<file path="src/rtl/per2axi_req_buffer.sv">
// Peripheral request FIFO feeding AXI4 AW/W/AR; a request reaches AXI valid two cycles after grant.
// Valids are held until ready, and AW and W complete independently. Grant drops while the FIFO is full.
module per2axi_req_buffer #(
   parameter int PER_ADDR_WIDTH = 32,
   parameter int PER_ID_WIDTH   = 5,
   parameter int AXI_ADDR_WIDTH = 32,
   parameter int AXI_DATA_WIDTH = 64,
   parameter int AXI_ID_WIDTH   = 3,
   parameter int DEPTH          = 2,
   localparam int AXI_STRB_WIDTH = AXI_DATA_WIDTH / 8
) (
   input  logic                      clk_i,
   input  logic                      rst_i,
   input  logic                      per_slave_req_i,
   input  logic [PER_ADDR_WIDTH-1:0] per_slave_add_i,
   input  logic                      per_slave_we_i,
   input  logic [31:0]               per_slave_wdata_i,
   input  logic [3:0]                per_slave_be_i,
   input  logic [PER_ID_WIDTH-1:0]   per_slave_id_i,
   output logic                      per_slave_gnt_o,
   output logic                      axi_master_aw_valid_o,
   output logic [AXI_ADDR_WIDTH-1:0] axi_master_aw_addr_o,
   output logic [2:0]                axi_master_aw_size_o,
   output logic [1:0]                axi_master_aw_burst_o,
   output logic [7:0]                axi_master_aw_len_o,
   output logic [AXI_ID_WIDTH-1:0]   axi_master_aw_id_o,
   input  logic                      axi_master_aw_ready_i,
   output logic                      axi_master_w_valid_o,
   output logic [AXI_DATA_WIDTH-1:0] axi_master_w_data_o,
   output logic [AXI_STRB_WIDTH-1:0] axi_master_w_strb_o,
   output logic                      axi_master_w_last_o,
   input  logic                      axi_master_w_ready_i,
   output logic                      axi_master_ar_valid_o,
   output logic [AXI_ADDR_WIDTH-1:0] axi_master_ar_addr_o,
   output logic [2:0]                axi_master_ar_size_o,
   output logic [1:0]                axi_master_ar_burst_o,
   output logic [7:0]                axi_master_ar_len_o,
   output logic [AXI_ID_WIDTH-1:0]   axi_master_ar_id_o,
   input  logic                      axi_master_ar_ready_i,
   output logic                      trans_req_o,
   output logic [AXI_ID_WIDTH-1:0]   trans_id_o,
   output logic [AXI_ADDR_WIDTH-1:0] trans_add_o,
   output logic                      busy_o
);

   localparam int PW     = (DEPTH > 1) ? $clog2(DEPTH) : 1;
   localparam int CW     = $clog2(DEPTH + 1);
   localparam int NLANES = AXI_DATA_WIDTH / 32;
   localparam int LW     = (NLANES > 1) ? $clog2(NLANES) : 1;

   typedef struct packed {
      logic [PER_ADDR_WIDTH-1:0] add;
      logic                      we;
      logic [31:0]               wdata;
      logic [3:0]                be;
      logic [PER_ID_WIDTH-1:0]   id;
   } entry_t;

   typedef enum logic [2:0] {S_IDLE, S_WR, S_WR_W, S_WR_AW, S_RD} state_e;

   entry_t        mem_q [DEPTH];
   entry_t        mem_d [DEPTH];
   logic [PW-1:0] wr_ptr_q, wr_ptr_d, rd_ptr_q, rd_ptr_d;
   logic [CW-1:0] cnt_q, cnt_d;
   state_e        state_q, state_d;
   logic          push, pop, full, empty;
   entry_t        head;

   logic [AXI_ID_WIDTH-1:0]   head_id;
   logic [LW-1:0]             lane;
   logic [AXI_ADDR_WIDTH-1:0] head_addr;
   logic [AXI_DATA_WIDTH-1:0] head_data;
   logic [AXI_STRB_WIDTH-1:0] head_strb;
   logic [2:0]                head_size;

   function automatic logic [PW-1:0] next_ptr(input logic [PW-1:0] p);
      return (p == PW'(DEPTH - 1)) ? '0 : p + 1'b1;
   endfunction

   // Grant looks only at registered occupancy, so a same-cycle pop never frees a slot early.
   assign full            = (cnt_q == CW'(DEPTH));
   assign empty           = (cnt_q == '0);
   assign per_slave_gnt_o = per_slave_req_i && !full && !rst_i;
   assign push            = per_slave_gnt_o;
   assign head            = mem_q[rd_ptr_q];

   always_comb begin
      mem_d    = mem_q;
      wr_ptr_d = wr_ptr_q;
      rd_ptr_d = rd_ptr_q;
      cnt_d    = cnt_q;
      if (push) begin
         mem_d[wr_ptr_q] = '{add: per_slave_add_i, we: per_slave_we_i, wdata: per_slave_wdata_i,
                             be: per_slave_be_i, id: per_slave_id_i};
         wr_ptr_d = next_ptr(wr_ptr_q);
      end
      if (pop) rd_ptr_d = next_ptr(rd_ptr_q);
      if (push && !pop)      cnt_d = cnt_q + 1'b1;
      else if (pop && !push) cnt_d = cnt_q - 1'b1;
   end

   always_ff @(posedge clk_i or posedge rst_i) begin
      if (rst_i) begin
         for (int i = 0; i < DEPTH; i++) mem_q[i] <= '0;
         wr_ptr_q <= '0;
         rd_ptr_q <= '0;
         cnt_q    <= '0;
      end else begin
         mem_q    <= mem_d;
         wr_ptr_q <= wr_ptr_d;
         rd_ptr_q <= rd_ptr_d;
         cnt_q    <= cnt_d;
      end
   end

   // Head decode: one-hot id to binary, 32-bit lane steering, transfer size from byte enables.
   always_comb begin
      head_id = '0;
      for (int i = 0; i < PER_ID_WIDTH; i++)
         if (head.id[i]) head_id = AXI_ID_WIDTH'(i);
      lane      = (NLANES > 1) ? head.add[LW+1:2] : '0;
      head_addr = '0;
      head_addr[PER_ADDR_WIDTH-1:0] = head.add;
      head_data = '0;
      head_data[int'(lane)*32 +: 32] = head.wdata;
      head_strb = '0;
      head_strb[int'(lane)*4 +: 4] = head.be;
      case (head.be)
         4'b0001, 4'b0010, 4'b0100, 4'b1000: head_size = 3'd0;
         4'b0011, 4'b0110, 4'b1100:          head_size = 3'd1;
         default:                            head_size = 3'd2;
      endcase
   end

   always_ff @(posedge clk_i or posedge rst_i) begin
      if (rst_i) state_q <= S_IDLE;
      else       state_q <= state_d;
   end

   always_comb begin
      state_d = state_q;
      pop     = 1'b0;
      case (state_q)
         S_IDLE:  if (!empty) state_d = head.we ? S_RD : S_WR;
         S_WR: begin
            if (axi_master_aw_ready_i && axi_master_w_ready_i) begin
               pop     = 1'b1;
               state_d = S_IDLE;
            end else if (axi_master_aw_ready_i) state_d = S_WR_W;
            else if (axi_master_w_ready_i)      state_d = S_WR_AW;
         end
         S_WR_W:  if (axi_master_w_ready_i)  begin pop = 1'b1; state_d = S_IDLE; end
         S_WR_AW: if (axi_master_aw_ready_i) begin pop = 1'b1; state_d = S_IDLE; end
         S_RD:    if (axi_master_ar_ready_i) begin pop = 1'b1; state_d = S_IDLE; end
         default: state_d = S_IDLE;
      endcase
   end

   // Valids decode from state only; payloads come straight from the unmoving FIFO head.
   always_comb begin
      axi_master_aw_valid_o = (state_q == S_WR) || (state_q == S_WR_AW);
      axi_master_w_valid_o  = (state_q == S_WR) || (state_q == S_WR_W);
      axi_master_ar_valid_o = (state_q == S_RD);
      trans_req_o           = (state_q == S_RD) && axi_master_ar_ready_i;
      busy_o                = !empty || (state_q != S_IDLE);
   end

   assign axi_master_aw_addr_o  = head_addr;
   assign axi_master_aw_size_o  = head_size;
   assign axi_master_aw_burst_o = 2'b01;
   assign axi_master_aw_len_o   = 8'd0;
   assign axi_master_aw_id_o    = head_id;
   assign axi_master_w_data_o   = head_data;
   assign axi_master_w_strb_o   = head_strb;
   assign axi_master_w_last_o   = axi_master_w_valid_o;
   assign axi_master_ar_addr_o  = head_addr;
   assign axi_master_ar_size_o  = head_size;
   assign axi_master_ar_burst_o = 2'b01;
   assign axi_master_ar_len_o   = 8'd0;
   assign axi_master_ar_id_o    = head_id;
   assign trans_id_o            = head_id;
   assign trans_add_o           = head_addr;

endmodule
</file>
<file path="config.mk">
export PLATFORM = ihp-sg13g2
export DESIGN_NAME = per2axi_req_buffer
export DESIGN_NICKNAME = d
export VERILOG_FILES = /design/src/rtl/per2axi_req_buffer.sv
export SDC_FILE = /design/constraint.sdc
export NUM_CORES = 1
export LEC_CHECK = 0
export ABC_CLOCK_PERIOD_IN_PS = 3850
export BUFFER_PORTS_ARGS = -buffer_cell sg13g2_buf_2
export CAP_MARGIN = 20
export CORE_ASPECT_RATIO = 0.75
export CORE_MARGIN = 24
export CORE_UTILIZATION = 52
export CTS_CLUSTER_DIAMETER = 30
export DETAILED_ROUTE_END_ITERATION = 8
export GPL_ROUTABILITY_DRIVEN = 0
export MAX_ROUTING_LAYER = Metal4
export PLACE_DENSITY = 0.89
export RECOVER_POWER = 50
export SLEW_MARGIN = 20
export SYNTH_ARGS = -nofsm -noshare
export SYNTH_HDL_FRONTEND = slang
export SYNTH_SLANG_ARGS = --single-unit
</file>
<file path="constraint.sdc">
create_clock -name clk_i -period 3.85 [get_ports clk_i]
set_input_delay 0.5775 -clock clk_i [delete_from_list [all_inputs] [get_ports clk_i]]
set_output_delay 0.5775 -clock clk_i [all_outputs]
set_load 0.02 [all_outputs]
</file>
Word-level counts from Yosys, hierarchy flattened
Index checks and enable logic that the tools add are counted.

word-level totals
  bits in registers = 155
  bits of input ports = 80
  output and inout port bits = 210
  word-level logic and storage cells = 99

operators by class
  $add $sub $neg = 6
  order comparisons = 3
  eq/ne operators = 17
  shift-type cells = 4
  multiplexer cells = 29
  bitwise operators = 4
  reductions and logical operators = 22

operators by type and width
  operator                                                                   count
  74-bit two-way mux                                                         4
  148-bit bitwise mux                                                        1
  74-bit demux with 1-bit select                                             1
  64-bit AND                                                                 1
  32-bit by 33-bit variable shift with 64-bit output (first input constant)  1
  32-bit by 33-bit indexed part select with 64-bit output                    1
  3-bit two-way mux                                                          11
  3-bit negation with 33-bit output                                          1
  6-bit negation with 33-bit output                                          1
  4-bit by 33-bit variable shift with 8-bit output (first input constant)    1
  4-bit by 33-bit indexed part select with 8-bit output                      1
  3-bit one-hot mux with 5 select lines                                      1
  8-bit AND                                                                  1
  4-bit by 2-bit equality test with 1-bit output (second input constant)     2
  4-bit by 3-bit equality test with 1-bit output (second input constant)     2
  4-bit equality test (second input constant)                                2
  1-bit logical AND                                                          7
  1-bit two-way mux                                                          7
  3-bit by 2-bit equality test with 1-bit output (second input constant)     2
  2-bit != test (second input constant)                                      3
  1-bit logical NOT                                                          5
  5-bit AND reduction                                                        1
  4-bit by 1-bit equality test with 1-bit output (second input constant)     1
  2-bit greater-or-equal comparator (second input constant)                  2
  other kinds (20)                                                           25

Depth between registers and ports, before layout
Gate-level depths: netlist (run 1).

  depth after elaboration = 8
  depth in mapped cells = 8
  depth with buffers taken out = 5

Worst setup path after synthesis (run 1)
OpenSTA, ideal clock, no wires.

  path type = flip-flop to output port
  start point = register rd_ptr_q
  end point = output port axi_master_aw_id_o[0]
  arrival time = 1182 ps
  required time = 3273 ps
  setup slack = 2091 ps
  cell stages (with the launch flop) = 6
  buffers on the path = 3
  path through = dfrbpq_1 > buf_4 > buf_2 > mux2_1 > nor3_1 > buf_1

on the way
  word-level cells in the longest chain between the ends = 8

RTL lines
  element                                                    line  RTL
  from (decl)                                                63    logic [PW-1:0] wr_ptr_q, wr_ptr_d, rd_ptr_q, rd_ptr_d;
  from (signal assigned)                                     111   rd_ptr_q <= rd_ptr_d;
  1-bit NOT with 2-bit output (implied by the code) (*)      85    assign head = mem_q[rd_ptr_q];
  74-bit two-way mux (implied by the code) (*) (3 in a row)  85
  1-bit two-way mux                                          120   if (head.id[i]) head_id = AXI_ID_WIDTH'(i);
  3-bit two-way mux (2 in a row)                             120
  3-bit two-way mux (*)                                      120
  to (decl)                                                  26    output logic [AXI_ID_WIDTH-1:0] axi_master_aw_id_o,

Every way passes the cells marked *; elsewhere a longest branch is shown, timed or not. The select of a mux whose other input is x is not followed.

Worst setup path in the final report (run 1)
  start point = register rd_ptr_q
  end point = output port axi_master_w_data_o[24]

on the way
  word-level cells in the longest chain between the ends = 7
  elaborated cells between the ends (all ways) = 8
  classes of those cells = 1 x add/sub; 2 x shift; 3 x mux; 2 x bitwise

RTL lines
  element                                                                                                                               line  RTL
  1-bit NOT with 2-bit output (implied by the code) (*)                                                                                 85
  74-bit two-way mux (implied by the code) (*) (3 in a row)                                                                             85
  6-bit negation with 33-bit output                                                                                                     125   head_data[int'(lane)*32 +: 32] = head.wdata;
  32-bit by 33-bit indexed part select with 64-bit output / 32-bit by 33-bit variable shift with 64-bit output (equally long branches)  125
  64-bit AND (no line) (*)                                                                                                              -
  to (decl)                                                                                                                             29    output logic [AXI_DATA_WIDTH-1:0] axi_master_w_data_o,

Marks and branches as above.

==> results.md, run 1 <==
- Status: finished, violations left
- Failing checks: fanout limit
- Detail Route Antenna Nets: 0
- # DRC: 0
- Hold Buf Count CTS: 0
- Hold crit path type: register to register
- Number of synthesized register bits: 153
- Final hold violation count: 0
- Initial antenna violation count: 0
- Fmax: 413.1 MHz
- Min cycle time layout: 2.421 ns
- Crit-path slowest cell: dfrbpq_1
- TNS Setup: 0 ns
- Mean Syn Cell Area: 22.39 sq um
- Max H-tree Level: 5
- Pwr/cell area: 530.4 nW/um^2
- Most Frequent Cell on Critical Path: buf_1
- CTS root buffer: buf_8
- CP Cell Sequence: buf_1 > buf_1 > buf_1 > mux2_1 > nor2b_1 > buf_2
- Final cell count without fillers: 927
- Worst VDD drop: 15.75 mV
- Yosys warnings: 1
- Nets: 1,002
- Die Ht: 192.4 um
- Overflow after GRT: 0
- RSZ-0062 raised after global routing: false
- First-pass GRT wire length: 42.99 mm
- Vias in the first global route: 5,619
- Flop pwr share: 38.3%
- Tot GR Track Use: 11.54%
- Metal2 wire length: 15.92 mm
- FP Rows: 37
- Cell variety after synth: 33
- Drt total wl: 29.81 mm
- Vias: 5,022
- Pins over their fanout limit: 1
- Cell area after synthesis: 14,460 sq um
- CTS tree: built
- Clock buffer depth: 3
- DPL Wire Length: 24.57 mm
- CTS resizes: 0
- DR iter-0 viols: 171
- Arrival time at the worst endpoint: 1.84 ns
- Clk pin slew, worst setup/hold paths: 0.03 ns
- Max Slew Vio Count: 0
- TritonCTS Sinks: 153
- Sequential cell area fraction in the yosys report: 51.82%
- Setup Buffers After CTS: 0
- Ratio of cells with drive above 1 in the final layout: 33.87%
- Worst slew pin tran: 0.4707 ns
- Routed wl Metal4: 114 um
- Post-placement cell count: 871
- Routed length on Metal3: 13.77 mm
- Clock skew: 0.003192 ns
- Max-cap violation count: 0
- Layout fillers: 1,246
- Crit path largest cell delay: 0.29 ns
- Final setup vio count: 0
- Largest net degree at the start of global routing: 17
- Number of I/O port buffers: 266
- Pint: 6.334 mW
- TritonRoute pass-1 iters: 4
- Kind of critical path: register to primary output
- WP data required: 3.27 ns
- Switch Pwr: 2.890 mW
- CTS buffer count: 49
- DIE AREA: 46,300 sq um
- Syn-to-layout area delta: 20.25%
- Crit. End Element: primary output
- Via density: 5.417
- Crit path max fanout: 8
- Initial Util: 53.73%
- Syn Inst Count: 646
- Avg WL per Cell: 32.16 um
- Startpoint types: register
- Clock Latency Late Sink: 0.36 ns
- Tap cell count: 0
- Clk pwr share: 19.1%
- Static Leak: 746.0 nW
- Final Cycle Share: 62.87%
- Placeable Area: 26,920 sq um
- Comb power frac: 42.6%
- Die X: 240.6 um
- Number of I/O pins: 290
- Max_slew headroom: 81.23%
- Antenna diodes: 0
- Switching share of power: 31.33%
cell usage after synthesis:
cell      count  area [sq um]
a21o_1        1         12.70
a21oi_1       5         45.36
a22oi_1       2         21.70
and2_1       36         326.6
buf_1        95         689.5
buf_16       16         725.8
buf_2        16         145.2
buf_4         2         29.03
buf_8         3         70.76
dfrbpq_1    153          7495
inv_1         5         27.22
inv_4         1         10.89
mux2_1      216          3919
mux2_2        3         59.88
nand2_1       4         29.03
nand2_2       2         21.77
nand2b_1      3         27.22
nand3_1       2         18.14
nand3b_1      5         63.50
nand4_1       1         10.89
nor2_1        6         43.55
nor2_2        3         32.66
nor2b_1      43         390.1
nor2b_2       1         12.70
nor3_1        7         63.50
nor4_1        1         10.89
o21ai_1       4         36.29
or2_1         1         9.072
or4_1         1         14.52
tiehi         1         7.258
tielo         1         7.258
xnor2_1       5         72.58
xor2_1        1         14.52
worst paths after layout:
kind	depth (start not counted)	to	slack (ns)	start
max	6	axi_master_w_data_o[24]	1.43	rd_ptr_q$_DFFE_PP0P_
min	1	wr_ptr_q$_DFFE_PP0P_	0.31	wr_ptr_q$_DFFE_PP0P_
max reg2reg	7	mem_q[103]$_DFFE_PP0P_	1.82	cnt_q[0]$_DFFE_PP0P_
min reg2reg	1	wr_ptr_q$_DFFE_PP0P_	0.31	wr_ptr_q$_DFFE_PP0P_
max in group asynchronous	6	mem_q[104]$_DFFE_PP0P_	2.34	rst_i
min in group asynchronous	2	mem_q[138]$_DFFE_PP0P_	0.61	rst_i
cells in the final DEF, fill, tap and decap left out:
master,count
buf_2,259
mux2_1,216
dfrbpq_1,153
buf_1,78
nor2b_1,44
and2_1,36
buf_8,33
tielo,20
buf_16,16
inv_1,12
nor3_1,7
nor2_1,7
nand2_1,6
nand3b_1,5
xnor2_1,5
a21oi_1,5
o21ai_1,4
mux2_2,3
nand2b_1,3
a22oi_1,2
nor2_2,2
nand3_1,2
tiehi,2
xor2_1,1
or2_1,1
nand4_1,1
a21o_1,1
or4_1,1
nor4_1,1
inv_4,1
registers in the layout, indices dropped and copies added, names as in the netlist:
name and flops:
mem_q 146, rd_ptr_q 1, wr_ptr_q 1, state_q 3
cnt_q 2
kinds of logic (layout without fill, tap and decap cells):
| family | Yosys count | count (layout) | share of synthesized area [%] |
|---|---|---|---|
| simple gates | 116 | 116 | 7.426 |
| other cells | 2 | 22 | 0.1004 |
| buf+inv | 138 | 399 | 11.74 |
| flops | 153 | 153 | 51.82 |
| xor+xnor | 6 | 6 | 0.6021 |
| compound gates | 12 | 12 | 0.8023 |
| mux | 219 | 219 | 27.51 |
final cells by class:
cell class | instances | area (sq um) | share of cell area, %
Clock inverter | 7 | 38.10 | 0.2191
Inverter | 6 | 38.10 | 0.2191
Multi-Input combinational cell | 353 | 5242 | 30.14
Clock buffer | 49 | 1504 | 8.648
Timing Repair Buffer | 337 | 2916 | 16.76
Tie cell | 22 | 159.7 | 0.9180
Sequential cell | 153 | 7495 | 43.09
critical path: cells and delay by family, from the launching register on:
| kind | cells | cell delay, ns |
|---|---|---|
| DFF | 1 | 0.29 |
| and+or+nand+nor | 1 | 0.08 |
| muxes | 1 | 0.24 |
| buffers and inverters | 4 | 0.87 |
routing by layer:
layer	GRT usage, %	vias up	share of wire [%]
Metal5	-	-	0
Metal1	-	2754	-
Metal4	0	0	0.38
Metal3	14.24	24	46
Metal2	19.61	2244	53
power groups by stage:
stage / Sequential [mW] / Clock [mW] / Combinational (mW)
after CTS: 3.54 / 1.78 / 3.99
after detailed placement: 3.55 / 0 / 3.97
after floorplan: 3.45 / 0 / 2.93
final: 3.53 / 1.76 / 3.93
after global placement: 3.52 / 0 / 3.91
after global routing: 3.60 / 1.85 / 4.22
per-stage QoR:
step	cell area [sq um]	hold slack, ns	utilization, %	setup slack, ns	power (mW)
global placement	15880	0.3017	58.98	1.592	7.434
finish	17390	0.3054	64.61	1.429	9.225
detailed placement	15880	0.3095	58.98	1.559	7.527
global route	17390	0.3218	64.61	1.279	9.664
CTS	17420	0.3170	64.71	1.356	9.313
floorplan	14610	0.2905	-	0.4584	6.386
No activity file was read; power rests on OpenSTA's default activity.
==> inputs of run 2 (changes only) <==
--- a/config.mk
+++ b/config.mk
@@ -5,7 +5,8 @@
 export SDC_FILE = /design/constraint.sdc
 export NUM_CORES = 1
 export LEC_CHECK = 0
-export ABC_CLOCK_PERIOD_IN_PS = 3850
+export ABC_AREA = 1
+export ABC_CLOCK_PERIOD_IN_PS = 2400
 export BUFFER_PORTS_ARGS = -buffer_cell sg13g2_buf_2
 export CAP_MARGIN = 20
 export CORE_ASPECT_RATIO = 0.75
==> constraint.sdc (replaced) <==
create_clock -name clk_i -period 2.4 [get_ports clk_i]
set_input_delay 0.36 -clock clk_i [delete_from_list [all_inputs] [get_ports clk_i]]
set_output_delay 0.36 -clock clk_i [all_outputs]
set_load 0.02 [all_outputs]
==> results.md, run 2 <==
- RR Endpoint: mem_q[33]$_DFFE_PP0P_
- Drt total wl: 32.05 mm (+7.5%)
- Max reg flops: 146 (unchanged)
- DPL Wire Length: 26.03 mm (+6.0%)
- Static Leak: 697.3 nW (-6.5%)
- Via density: 5.316 (-1.9%)
- Arrival time at the worst endpoint: 1.79 ns (-0.05 ns)
- Tot GR Track Use: 12.54% (+1.0 points)
- Clock buffer depth: 3 (unchanged)
- Crit. End Element: primary output
- Buf+Inv Stages, Crit Path: 5 (+1)
- Critical path's top delay family: buffers and inverters
- Worst slew pin tran: 0.3476 ns (-0.1231 ns)
- Top FF cell, synth: dfrbpq_1
- Number of synthesized register bits: 153 (unchanged)
- Routed wl Metal4: 375 um (+230%)
- Syn-to-layout area delta: 24.24%
- Yosys top cell area share: 52.69% (+0.87 points)
- Clk pin slew, worst setup/hold paths: 0.03 ns (about the same)
- Vias in the first global route: 6,871 (+22%)
- Failing checks: fanout limit
- Most Frequent Cell on Critical Path: buf_1
- TNS Setup: 0 ns (unchanged)
- Final Cycle Share: 89.38%
- Nets: 1,307 (+30%)
- FP Rows: 37 (unchanged)
- Yosys warnings: 1 (unchanged)
- Initial Util: 53.37% (-0.36 points)
- Vias: 6,549 (+30%)
- Avg WL per Cell: 26.02 um (-19%)
- CTS resizes: 0 (unchanged)
- CTS root buffer: buf_8
- Hold crit path type: input pin to register
- DR iter-0 viols: 314 (+84%)
- Ratio of cells with drive above 1 in the final layout: 26.14% (-7.7 points)
- Worst VDD drop: 10.14 mV (-36%)
- Clock Latency Late Sink: 0.37 ns (about the same)
- Reg2Reg Depth: 8 (+1)
- Crit-path slowest cell: dfrbpq_1
- Number of I/O pins: 290 (unchanged)
- Flop pwr share: 38.7% (+0.4 points)
- Pins over their fanout limit: 1 (unchanged)
- Hold Buf Count CTS: 0 (unchanged)
- Startpoint types: register
- Most frequent cells in the layout: 262 x buf_2, 185 x o21ai_1, 165 x nand2_1
- WHS Endpoint: mem_q[64]$_DFFE_PP0P_
- Dominant cells by area after synthesis: dfrbpq_1 53%, o21ai_1 12%, nand2_1 8.3%, buf_1 5.1%, mux2_1 4.1%
- Biggest register: mem_q
- RR Startpoint: cnt_q[0]$_DFFE_PP0P_
- Min cycle time layout: 2.145 ns
- Overflow after GRT: 0 (unchanged)
- Final hold violation count: 0 (unchanged)
- Antenna diodes: 0 (unchanged)
- Kind of critical path: register to primary output
- Pwr/cell area: 796.7 nW/um^2 (+50%)
- Status: finished, violations left
- Cell variety after synth: 29 (-12%)
- Comb power frac: 41.2% (-1.4 points)
- WP data required: 2.04 ns (-1.23 ns)
- Detail Route Antenna Nets: 0 (unchanged)
- Clock skew: 0.008275 ns (+0.005084 ns)
- Layout fillers: 1,292 (+3.7%)
- Routed length on Metal3: 13.83 mm (+0.44%)
- First-pass GRT wire length: 48.30 mm (+12%)
- Max_slew headroom: 86.14% (+4.9 points)
- Commonest non-fill, non-tap cell in the layout: buf_2
- Util after Layout: 66.31% (+1.7 points)
- Most numerous cell in the Yosys netlist: o21ai_1
- Pint: 9.249 mW (+46%)
- Die X: 239.0 um (-0.67%)
- Number of I/O port buffers: 266 (unchanged)
- TritonRoute pass-1 iters: 4 (unchanged)
- Worst Hold Launch: per_slave_add_i[22]
- DIE AREA: 45,700 sq um (-1.3%)
- CTS buffer count: 49 (unchanged)
- Cell area after synthesis: 14,220 sq um (-1.7%)
- Post-synth top cells: 185 x o21ai_1, 163 x nand2_1, 153 x dfrbpq_1
- Tap cell count: 0 (unchanged)
- Max-cap violation count: 0 (unchanged)
- Hold Crit Depth: 3 (+2)
- Switch Pwr: 4.830 mW (+67%)
- Max H-tree Level: 5 (unchanged)
- Die Ht: 191.2 um (-0.62%)
- Sequential cell area fraction in the yosys report: 52.69% (+0.87 points)
- Mean Syn Cell Area: 15.30 sq um (-32%)
- Placeable Area: 26,650 sq um (-1.0%)
- Area leader, netlist: dfrbpq_1
- # DRC: 0 (unchanged)
- Clk pwr share: 20.1% (+1.0 points)
- Metal2 wire length: 17.85 mm (+12%)
- Initial antenna violation count: 0 (unchanged)
- Crit path largest cell delay: 0.23 ns (-0.06 ns)
- Crit path max fanout: 8 (unchanged)
- RSZ-0062 raised after global routing: false
- CP Cell Sequence: buf_1 > buf_1 > buf_1 > buf_1 > nand2b_1 > o21ai_1 > nor2_1 > buf_2
- Setup Buffers After CTS: 0 (unchanged)
- TritonCTS Sinks: 153 (unchanged)
- Fmax: 466.2 MHz
- Syn Inst Count: 930 (+44%)
- Final setup vio count: 0 (unchanged)
- CTS tree: built
- Largest net degree at the start of global routing: 17 (unchanged)
- Largest registers: mem_q (146), state_q (3), cnt_q (2)
- Worst R2R Setup Slack: 0.62 ns (-1.20 ns)
- Switching share of power: 34.30% (+3.0 points)
- Max Slew Vio Count: 0 (unchanged)
-- run 2: worst min-delay path, delay by kind of cell --
kind,cells,cell delay [ns]
buffers and inverters,2,0.10
AO/OA/AOI/OAI,1,0.06
-- run 2: area by class of cell --
cell class	count	area, sq um	share of cell area (%)
sequential	153	7495	42.41
clock inverter	7	38.10	0.2156
tie	22	159.7	0.9035
clock buffer	49	1504	8.511
inverter	84	460.9	2.608
timing repair buffer	373	3182	18.01
multi-input combinational	544	4832	27.34
-- run 2: worst max path at each step --
stage,from,end,slack [ns],cells after the start
global placement,rd_ptr_q$_DFFE_PP0P_,axi_master_w_data_o[19],0.66,8
finish,rd_ptr_q$_DFFE_PP0P_,axi_master_w_data_o[59],0.25,8
detailed placement,rd_ptr_q$_DFFE_PP0P_,axi_master_w_data_o[59],0.61,8
global route,rd_ptr_q$_DFFE_PP0P_,axi_master_w_data_o[59],0.03,8
CTS,rd_ptr_q$_DFFE_PP0P_,axi_master_w_data_o[59],0.20,8
floorplan,rst_i,mem_q[114]$_DFFE_PP0P_,0.02,7
-- run 2: metal layers --
layer   global-route usage, %  vias to the layer above  share of wire, %
Metal1                      -                     3549                 -
Metal2                  22.52                     2931                56
Metal3                  14.49                       69                43
Metal4                0.02884                        0               1.2
Metal5                      -                        -                 0
-- run 2: stage by stage --
| stage | instances | total power [mW] | hold WS, ns | cell area, sq um | setup slack [ns] |
|---|---|---|---|---|---|
| after floorplan | 950 | 9.335 | 0.2654 | 14370 | 0.01811 |
| after global placement | 1176 | 11.15 | 0.2754 | 16160 | 0.6553 |
| after detailed placement | 1176 | 11.33 | 0.2800 | 16160 | 0.6134 |
| after CTS | 1232 | 14.19 | 0.1697 | 17700 | 0.2029 |
| after global routing | 1232 | 14.83 | 0.1407 | 17670 | 0.03256 |
| final | 1232 | 14.08 | 0.1851 | 17670 | 0.2550 |
-- run 2: power by group through the flow --
stage / sequential, mW / clock (mW) / combinational, mW
after floorplan: 5.36 / 0 / 3.98
after global placement: 5.44 / 0 / 5.72
after detailed placement: 5.48 / 0 / 5.86
after CTS: 5.46 / 2.84 / 5.89
after global routing: 5.54 / 2.97 / 6.32
final: 5.45 / 2.83 / 5.80
-- run 2: logic make-up after synthesis --
family | count (synthesis) | share of synthesized area [%]
compound gates | 193 | 12.40
mux | 32 | 4.082
simple gates | 316 | 17.30
buf+inv | 231 | 13.13
other cells | 2 | 0.1020
flops | 153 | 52.69
xor+xnor | 3 | 0.3061
==> inputs of run 3 (changes only) <==
--- a/config.mk
+++ b/config.mk
@@ -6,17 +6,17 @@
 export NUM_CORES = 1
 export LEC_CHECK = 0
 export ABC_AREA = 1
-export ABC_CLOCK_PERIOD_IN_PS = 2400
+export ABC_CLOCK_PERIOD_IN_PS = 2700
 export BUFFER_PORTS_ARGS = -buffer_cell sg13g2_buf_2
 export CAP_MARGIN = 20
 export CORE_ASPECT_RATIO = 0.75
 export CORE_MARGIN = 24
-export CORE_UTILIZATION = 52
+export CORE_UTILIZATION = 56
 export CTS_CLUSTER_DIAMETER = 30
 export DETAILED_ROUTE_END_ITERATION = 8
 export GPL_ROUTABILITY_DRIVEN = 0
 export MAX_ROUTING_LAYER = Metal4
-export PLACE_DENSITY = 0.89
+export PLACE_DENSITY = 0.95
 export RECOVER_POWER = 50
 export SLEW_MARGIN = 20
 export SYNTH_ARGS = -nofsm -noshare
==> constraint.sdc (replaced) <==
create_clock -name clk_i -period 2.7 [get_ports clk_i]
set_input_delay 0.405 -clock clk_i [delete_from_list [all_inputs] [get_ports clk_i]]
set_output_delay 0.405 -clock clk_i [all_outputs]
set_load 0.02 [all_outputs]
==> results.md, run 3 (synthesis gave the netlist of run 2 again) <==
- Number of I/O pins: 290 (unchanged)
- CTS tree: built
- DPL Wire Length: 26.85 mm (+3.2%)
- Max Slew Vio Count: 0 (unchanged)
- Buf+Inv Stages, Crit Path: 6 (+1)
- Placeable Area: 24,320 sq um (-8.7%)
- WP data required: 2.30 ns (+0.26 ns)
- Area after DPL: 16,130 sq um (-0.17%)
- Initial antenna violation count: 0 (unchanged)
- PnR worst setup slack: 0.3481 ns (+0.09315 ns)
- Clk pin slew, worst setup/hold paths: 0.03 ns (about the same)
- Pins over their fanout limit: 1 (unchanged)
- Commonest non-fill, non-tap cell in the layout: buf_2
- Status: finished, violations left
- # DRC: 0 (unchanged)
- Most Frequent Cell on Critical Path: buf_1
- Crit path largest cell delay: 0.25 ns (+0.02 ns)
- First-pass GRT wire length: 50.92 mm (+5.4%)
- Die X: 232.0 um (-2.9%)
- Setup Buffers After CTS: 0 (unchanged)
- Max reg flops: 146 (unchanged)
- Final non-filler cell area: 17,640 sq um (-0.21%)
- Vias: 6,874 (+5.0%)
- Drt total wl: 34.51 mm (+7.7%)
- Failing checks: fanout limit
- Static Leak: 566.6 nW (-19%)
- Largest net degree at the start of global routing: 17 (unchanged)
- Syn-to-layout area delta: 23.98%
- Clock Latency Late Sink: 0.37 ns (about the same)
- CP Cell Sequence: buf_2 > buf_1 > buf_1 > buf_1 > buf_1 > nand2b_1 > o21ai_1 > nor2_1 > buf_2
- Worst VDD drop: 15.36 mV (+51%)
- Crit path max fanout: 8 (unchanged)
- Hold Buf Count CTS: 0 (unchanged)
- Max H-tree Level: 5 (unchanged)
- Nets: 1,303 (-0.31%)
- Kind of critical path: register to primary output
- Max-cap violation count: 0 (unchanged)
- Pwr/cell area: 717.6 nW/um^2 (-9.9%)
- DR iter-0 viols: 358 (+14%)
- Ratio of cells with drive above 1 in the final layout: 26.14% (about the same)
- CTS buffer count: 49 (unchanged)
- DIE AREA: 43,160 sq um (-5.6%)
- Hold crit path type: input pin to register
- Storage element area: 7495 sq um (unchanged)
- Number of I/O port buffers: 266 (unchanged)
- Min cycle time layout: 2.352 ns
- Multi-input gate area: 4821 sq um (-0.23%)
- Die Ht: 186.0 um (-2.7%)
- Initial Util: 58.49% (+5.1 points)
- Overflow after GRT: 0 (unchanged)
- Biggest register: mem_q
- Vias in the first global route: 6,855 (-0.23%)
- Routed length on Metal3: 13.97 mm (+1.0%)
- WHS: 0.2313 ns (+0.04626 ns)
- Most frequent cells in the layout: 265 x buf_2, 185 x o21ai_1, 167 x nand2_1
- Critical path's top delay family: buffers and inverters
- Tap cell count: 0 (unchanged)
- Layout fillers: 1,060 (-18%)
- Crit. End Element: primary output
- Final hold violation count: 0 (unchanged)
- Max_slew headroom: 88.12% (+2.0 points)
- Tot GR Track Use: 14.28% (+1.7 points)
- Clock skew: 0.004705 ns (-0.003570 ns)
- Clock buffer depth: 3 (unchanged)
- Crit-path slowest cell: dfrbpq_1
- Startpoint types: register
- Routed wl Metal4: 1.020 mm (+170%)
- TritonCTS Sinks: 153 (unchanged)
- Metal2 wire length: 19.52 mm (+9.4%)
- Final Cycle Share: 87.11%
- Detail Route Antenna Nets: 0 (unchanged)
- Final setup vio count: 0 (unchanged)
- TritonRoute pass-1 iters: 4 (unchanged)
- TNS Setup: 0 ns (unchanged)
- Arrival time at the worst endpoint: 1.95 ns (+0.16 ns)
- Avg WL per Cell: 28.10 um (+8.0%)
- RSZ-0062 raised after global routing: false
- CTS root buffer: buf_8
- CTS resizes: 0 (unchanged)
- Largest registers: mem_q (146), state_q (3), cnt_q (2)
- Worst slew pin tran: 0.2979 ns (-0.04968 ns)
- Via density: 5.598 (+5.3%)
- FP Rows: 35 (-5.4%)
- Worst slack, placed: 0.7919 ns (+0.1785 ns)
- Fmax: 425.2 MHz
- Antenna diodes: 0 (unchanged)
run 3: cell count changes in the layout (fill, tap and decap cells not counted), sizes merged:
cell	delta
buf	-4
run 3: per-stage QoR:
stage          std cells  power, mW  utilization (%)
2_1_floorplan        950      8.298                -
3_3_place_gp        1172      9.893            66.33
3_5_place_dp        1172      10.10            66.33
4_1_cts             1228      12.72            72.67
5_1_grt             1228      13.29            72.51
6_report            1228      12.66            72.51
run 3: cell type report:
class / instances / share of cell area, %
repair buffers: 369 / 17.91
clock buffers: 49 / 8.529
multi-input cells: 544 / 27.34
flip-flops and latches: 153 / 42.50
clock inverters: 7 / 0.2160
tie cells: 22 / 0.9053
inverters: 84 / 2.603
run 3: worst min-delay path, cell delays in order:
cell     delay (ns)
buf_2          0.06
inv_1          0.04
o21ai_1        0.06
run 3: path summary, 6_finish.rpt:
kind                                       start                      end  slack [ns]  cells after the start
min reg2reg                mem_q[25]$_DFFE_PP0P_    mem_q[25]$_DFFE_PP0P_        0.29                      2
max in group asynchronous                  rst_i    mem_q[14]$_DFFE_PP0P_        1.22                      7
min in group asynchronous                  rst_i   mem_q[132]$_DFFE_PP0P_        0.59                      3
max reg2reg                 cnt_q[0]$_DFFE_PP0P_    mem_q[32]$_DFFE_PP0P_        0.94                      8
max                         rd_ptr_q$_DFFE_PP0P_  axi_master_w_data_o[52]        0.35                      9
min                         per_slave_wdata_i[4]    mem_q[87]$_DFFE_PP0P_        0.23                      3
run 3: metal layers:
| layer | global-route usage [%] | vias to the layer above | share of wire (%) |
|---|---|---|---|
| Metal3 | 15.07 | 182 | 40 |
| Metal5 | - | - | 0 |
| Metal1 | - | 3550 | - |
| Metal2 | 27.44 | 3142 | 57 |
| Metal4 | 0.07224 | 0 | 3.0 |
run 3: where the power goes:
group          switching [mW]  internal [mW]
Combinational            3.28           1.96
Sequential              0.380           4.50
Clock                   0.776           1.76
Total                    4.43           8.22
